### config.mk
export PLATFORM = asap7
export DESIGN_NAME = instruction_cache
export DESIGN_NICKNAME = d
export VERILOG_FILES = /design/src/rtl/cache_pkg.sv /design/src/rtl/icache_store.sv /design/src/rtl/instruction_cache.sv
export SDC_FILE = /design/constraint.sdc
export NUM_CORES = 1
export LEC_CHECK = 0
export ABC_AREA = 0
export BUFFER_PORTS_ARGS = -buffer_cell BUFx3_ASAP7_75t_R
export CORE_AREA = 2.5 2.5 26.1 38
export CORNER = TC
export CTS_CLUSTER_SIZE = 20
export DETAILED_ROUTE_END_ITERATION = 10
export DIE_AREA = 0 0 28.6 40.5
export PLACE_DENSITY = 0.77
export SYNTH_ARGS = -nofsm -noshare
export SYNTH_HDL_FRONTEND = slang
export SYNTH_HIERARCHICAL = 1
export SYNTH_MINIMUM_KEEP_SIZE = 0
export SYNTH_SLANG_ARGS = --single-unit
### constraint.sdc
# times in ps, capacitances in fF
create_clock -name clk -period 430 [get_ports clk]
set_clock_uncertainty 10 [all_clocks]
set_input_delay 43 -clock clk [delete_from_list [all_inputs] [get_ports clk]]
set_output_delay 43 -clock clk [all_outputs]
set_load 3 [all_outputs]
### src/rtl/cache_pkg.sv
// Shared constants, FSM state type and address-field width helpers for the instruction cache.
package cache_pkg;

    localparam int WORD_SIZE      = 16;
    localparam int NUM_LINES      = 8;
    localparam int WORDS_PER_LINE = 4;

    function automatic int offset_width();
        return $clog2(WORDS_PER_LINE);
    endfunction

    function automatic int index_width();
        return $clog2(NUM_LINES);
    endfunction

    function automatic int tag_width();
        return WORD_SIZE - offset_width() - index_width();
    endfunction

    localparam int OFF_W = offset_width();
    localparam int IDX_W = index_width();
    localparam int TAG_W = tag_width();

    typedef enum logic {
        IDLE = 1'b0,
        FILL = 1'b1
    } state_t;

endpackage

### src/rtl/icache_store.sv
// Tag, valid and data arrays of the direct-mapped cache: combinational read,
// single-word fill write, per-line tag/valid set and a global flush of the valid bits.
module icache_store
    import cache_pkg::*;
(
    input  logic                 clk,
    input  logic                 rst,
    input  logic [IDX_W-1:0]     rd_index_i,
    input  logic [OFF_W-1:0]     rd_offset_i,
    output logic                 rd_valid_o,
    output logic [TAG_W-1:0]     rd_tag_o,
    output logic [WORD_SIZE-1:0] rd_word_o,
    input  logic                 wr_en_i,
    input  logic [IDX_W-1:0]     wr_index_i,
    input  logic [OFF_W-1:0]     wr_offset_i,
    input  logic [WORD_SIZE-1:0] wr_data_i,
    input  logic                 set_en_i,
    input  logic [TAG_W-1:0]     set_tag_i,
    input  logic                 set_valid_i,
    input  logic                 flush_i
);

    logic [NUM_LINES-1:0] valid_q;
    logic [TAG_W-1:0]     tag_q  [NUM_LINES];
    logic [WORD_SIZE-1:0] data_q [NUM_LINES*WORDS_PER_LINE];

    assign rd_valid_o = valid_q[rd_index_i];
    assign rd_tag_o   = tag_q[rd_index_i];
    assign rd_word_o  = data_q[{rd_index_i, rd_offset_i}];

    // Flush wins over a same-edge line set so a flushed fill never becomes valid.
    always_ff @(posedge clk or posedge rst) begin
        if (rst) begin
            valid_q <= '0;
        end else if (flush_i) begin
            valid_q <= '0;
        end else if (set_en_i) begin
            valid_q[wr_index_i] <= set_valid_i;
        end
    end

    always_ff @(posedge clk) begin
        if (wr_en_i) begin
            data_q[{wr_index_i, wr_offset_i}] <= wr_data_i;
        end
        if (set_en_i) begin
            tag_q[wr_index_i] <= set_tag_i;
        end
    end

endmodule

### src/rtl/instruction_cache.sv
// Direct-mapped read-only instruction cache: same-cycle hits, word-by-word line fill
// on a miss, flush with fill poisoning, and saturating hit/miss counters.
module instruction_cache
    import cache_pkg::*;
(
    input  logic                 clk,
    input  logic                 reset,
    input  logic                 i_readM,
    input  logic [WORD_SIZE-1:0] i_address,
    output logic [WORD_SIZE-1:0] i_data,
    output logic                 i_ready,
    input  logic                 flush,
    output logic                 mem_readM,
    output logic [WORD_SIZE-1:0] mem_address,
    input  logic [WORD_SIZE-1:0] mem_data,
    input  logic                 mem_valid,
    output logic [WORD_SIZE-1:0] hit_count,
    output logic [WORD_SIZE-1:0] miss_count,
    output logic                 state_o
);

    localparam logic [OFF_W-1:0] LAST_BEAT = OFF_W'(WORDS_PER_LINE - 1);

    state_t               state_q;
    logic [OFF_W-1:0]     beat_q;
    logic                 poison_q;
    logic [TAG_W-1:0]     fill_tag_q;
    logic [IDX_W-1:0]     fill_index_q;
    logic                 mem_readM_q;
    logic [WORD_SIZE-1:0] mem_address_q;
    logic [WORD_SIZE-1:0] hit_count_q;
    logic [WORD_SIZE-1:0] miss_count_q;

    logic [TAG_W-1:0]     req_tag;
    logic [IDX_W-1:0]     req_index;
    logic [OFF_W-1:0]     req_offset;
    logic                 rd_valid;
    logic [TAG_W-1:0]     rd_tag;
    logic [WORD_SIZE-1:0] rd_word;
    logic                 hit;
    logic                 beat_done;
    logic                 last_beat;

    assign req_tag    = i_address[WORD_SIZE-1 -: TAG_W];
    assign req_index  = i_address[OFF_W +: IDX_W];
    assign req_offset = i_address[OFF_W-1:0];

    assign hit       = i_readM && rd_valid && (rd_tag == req_tag) && (state_q == IDLE);
    assign beat_done = (state_q == FILL) && mem_valid;
    assign last_beat = beat_done && (beat_q == LAST_BEAT);

    assign i_ready     = hit;
    assign i_data      = hit ? rd_word : '0;
    assign mem_readM   = mem_readM_q;
    assign mem_address = mem_address_q;
    assign hit_count   = hit_count_q;
    assign miss_count  = miss_count_q;
    assign state_o     = state_q;

    icache_store u_store (
        .clk         (clk),
        .rst         (reset),
        .rd_index_i  (req_index),
        .rd_offset_i (req_offset),
        .rd_valid_o  (rd_valid),
        .rd_tag_o    (rd_tag),
        .rd_word_o   (rd_word),
        .wr_en_i     (beat_done),
        .wr_index_i  (fill_index_q),
        .wr_offset_i (beat_q),
        .wr_data_i   (mem_data),
        .set_en_i    (last_beat),
        .set_tag_i   (fill_tag_q),
        .set_valid_i (!(poison_q || flush)),
        .flush_i     (flush)
    );

    always_ff @(posedge clk or posedge reset) begin
        if (reset) begin
            state_q       <= IDLE;
            beat_q        <= '0;
            poison_q      <= 1'b0;
            fill_tag_q    <= '0;
            fill_index_q  <= '0;
            mem_readM_q   <= 1'b0;
            mem_address_q <= '0;
            hit_count_q   <= '0;
            miss_count_q  <= '0;
        end else begin
            if (hit && (hit_count_q != '1)) begin
                hit_count_q <= hit_count_q + WORD_SIZE'(1);
            end
            case (state_q)
                IDLE: begin
                    poison_q <= 1'b0;
                    if (i_readM && !hit) begin
                        fill_tag_q    <= req_tag;
                        fill_index_q  <= req_index;
                        beat_q        <= '0;
                        mem_readM_q   <= 1'b1;
                        mem_address_q <= {req_tag, req_index, {OFF_W{1'b0}}};
                        state_q       <= FILL;
                        if (miss_count_q != '1) begin
                            miss_count_q <= miss_count_q + WORD_SIZE'(1);
                        end
                    end
                end
                FILL: begin
                    if (flush) begin
                        poison_q <= 1'b1;
                    end
                    if (last_beat) begin
                        poison_q      <= 1'b0;
                        mem_readM_q   <= 1'b0;
                        mem_address_q <= '0;
                        state_q       <= IDLE;
                    end else if (beat_done) begin
                        beat_q        <= beat_q + OFF_W'(1);
                        mem_address_q <= {fill_tag_q, fill_index_q, beat_q + OFF_W'(1)};
                    end
                end
                default: state_q <= IDLE;
            endcase
        end
    end

endmodule

==> impl_results.md <==
- Status: complete, but fails checks
- Violated checks: setup timing
- Antenna Violating Nets Remaining: 0
- GR Overflow Total: 0
- Hold WC Path Type: in2reg
- Global-route wire length before repair: 15340 um
- Startpoint Class: flip-flop
- Clock sink count: 675
- Tmin final: 487.0 ps
- Peak VDD IR: 4.619 mV
- Worst path cell trace: NAND2x1 > OA211x2 > OR3x1 > OA21x2 > XNOR2x2 > AND4x2 > NAND3x2 > INVx4 > AND2x4 > BUFx6f
- Number of I/O pins: 104
- Seq/Total Area, Yosys: 44.08%
- Post-DP HPWL: 6763 um
- CP endpoint kind: output pin
- GP Congestion: 0.5760
- CP peak stage delay: 59 ps
- CP Buf/Inv Count: 2
- NetSw: 2184 uW
- Port-buffer cells: 103
- Fraction of layout cells with a size suffix above 1: 25.57%
- # fillers: 4249
- Die ar.: 1158 um^2
- M3 Usage GRT: 22.55%
- Max Fclk: 2.054 GHz
- CP delay by family, top: simple AND/OR/NAND/NOR gates
- Nets: 3713
- Max Transition Viols Final: 0
- Count leader, synth: NAND2x1
- Synth top cells by count: NAND2x1, DFFHQNx1, AO21x1
- CTS H-Tree Depth: 2
- Overall routing resource usage: 10.22%
- Clk pin slew, worst setup/hold paths: 16 ps
- Async set-reset flop share out of synthesis: 11.11%
- Starting density of the core: 55.83%
- Leak Pwr: 0.4301 uW
- DR vias: 31070
- Vias in the first global route: 27430
- Gr busiest metal: M3
- Data required, critical path: 377 ps
- M4 WL: 1066 um
- Routed WL: 10320 um
- Yosys top cell area share: 37.92%
- Crit path max fanout: 5
- FP Rows: 130
- Count of cell types in the netlist: 36
- Detail Route M3 WL: 5348 um
- Post-Syn Area: 461.4 um^2
- Rel. slew slack: 45.98%
- Final worst setup slack: -56.95 ps
- CTS tree: done
- M2 track demand over resource: 22.47%
- RSZ-0062 raised after global routing: true
- WS Path Type: reg2out
- Final core occ: 59.31%
- Mapped Avg Cell Area: 0.1290 um^2
- 1st-iter DRT viols: 733
- Largest net degree at the start of global routing: 59
- Syn Inst Count: 3577
- Clock power frac: 17.6%
- Clock Path Buffers: 3
- Core area: 826.4 um^2
- Top post-synthesis cells by area: DFFHQNx1, NAND2x1, AO21x1
- Clock root buffer: BUFx8
- Register share of total power: 50.0%
- Hold Vio Cnt, Final: 0
- Main synth FF type: DFFHQNx1
- Internal: 5061 uW
- Combinational Power Share: 32.4%
- Area delta synth->final: 6.225%
- N_diodes: 0
- Wire length on M2: 3714 um
- Sw Share: 30.15%
- Post-Place Worst Slack: -33.34 ps
- Via-per-instance ratio: 7.877
- Slew @ Worst Pin: 172.9 ps
- Final setup vio count: 18
- Final Cycle Share: 113.2%
- Pwr Density: 14780 nW/um^2
- CTS buffer count: 39
- Synth Register Bits: 675
- Syn. warnings: 33
- Worst Path Arrival: 434 ps
- Max Cap Viol: 0
- Routed wire per std cell: 2.616 um
- FF-to-FF setup slack: -18 ps
- Pre-antenna DRT Iters: 4
- Worst skew pair latency: 100 ps
- Horiz. Die Dim: 28.60 um
- Die height: 40.50 um
- GRT M4 Usage: 2.620%
- Slowest CP cell: DFFHQNx1
- DRC Markers: 0
- Largest area contributor in the netlist: DFFHQNx1
[registers in the layout, indices dropped and copies added, names as in the netlist]
signal           count
u_store/valid_q      8
mem_readM            1
poison_q             1
beat_q               2
fill_tag_q          11
mem_address         16
u_store/data_q     512
fill_index_q         3
miss_count          16
hit_count           16
state_o              1
u_store/tag_q       88
[worst min-delay path: stages]
cell and delay (ps):
BUFx2 15, BUFx3 20, NAND2x1 11, OA21x2 18, AO21x1 15, OAI21x1 8
[metrics by stage]
| stage | hold slack (ps) | area [um^2] | power (uW) | cells | setup TNS [ps] |
|---|---|---|---|---|---|
| 3_3_place_gp | 46.53 | 468.4 | 5922 | 3810 | -1438 |
| 6_report | 9.423 | 490.1 | 7246 | 3944 | -921.2 |
| 2_1_floorplan | 28.58 | 464.7 | 5662 | 3650 | 0 |
| 5_1_grt | 2.134 | 490.1 | 7435 | 3944 | -1124 |
| 3_5_place_dp | 46.65 | 468.4 | 5944 | 3810 | -1628 |
| 4_1_cts | 0.4543 | 487.8 | 7213 | 3927 | -910.7 |
[final timing paths]
kind                                     start            endpoint  depth (start not counted)
max reg2reg                u_store/tag_q[6][1]       hit_count[13]                         14
max in group asynchronous                reset      mem_address[2]                          6
min reg2reg                     mem_address[8]      mem_address[8]                          1
min in group asynchronous                reset  u_store/valid_q[7]                          6
max                        u_store/tag_q[6][1]           i_data[3]                         10
min                               i_address[5]      mem_address[5]                          6
[what timing repair did]
action                                 in CTS  in global routing
pin swaps                                  12                 17
setup buffers                               6                 15
setup endpoints to repair                  17                 27
endpoints found under the hold margin     466                  0
hold buffers                               60                  0
gates cloned                                2                  2
gates resized for setup                    27                 21
[power by group through the flow]
stage / registers, uW / logic, uW / clock network (uW)
2_1_floorplan: 3630 / 2030 / 0
3_3_place_gp: 3680 / 2240 / 0
3_5_place_dp: 3680 / 2260 / 0
4_1_cts: 3630 / 2310 / 1280
5_1_grt: 3660 / 2450 / 1330
6_report: 3620 / 2350 / 1270
[layout by cell type (no fill, tap or decap), types with 64 or more instances in the layout]
master	netlist	final
AND3x1	128	128
INVx1	232	230
BUFx3	58	166
OA211x2	90	90
TIEHIx1	2	75
AO33x2	64	64
DFFHQNx1	600	600
OA21x2	337	337
AO21x1	533	533
NOR2x1	356	356
DFFASRHQNx1	75	75
NAND2x1	631	630
BUFx2	230	67
[cell families after synthesis]
| logic type | synth area share, % |
|---|---|
| AOI/OAI and AO/OA | 23.05 |
| buffers and inverters | 7.549 |
| xor gates and xnor gates | 1.251 |
| and+or+nand+nor | 24.05 |
| DFF | 44.08 |
| other | 0.01896 |
[final cells by class]
| class | instances | area, um^2 | share of cell area, % |
|---|---|---|---|
| clock buffer | 49 | 13.37 | 2.728 |
| inverter | 234 | 10.41 | 2.124 |
| multi-input combinational | 2361 | 223.8 | 45.66 |
| sequential | 675 | 203.4 | 41.50 |
| tap | 260 | 7.582 | 1.547 |
| tie | 75 | 3.281 | 0.6693 |
| timing repair buffer | 287 | 28.11 | 5.735 |
| timing repair inverter | 3 | 0.2041 | 0.04165 |
[layer usage]
layer	vias up	share of wire, %
M6	0	0.039
M7	-	0
M5	2	1.8
M1	11960	-
M4	112	10
M2	17250	36
M3	1747	52
Note: power is estimated with default switching activity, not from simulation.
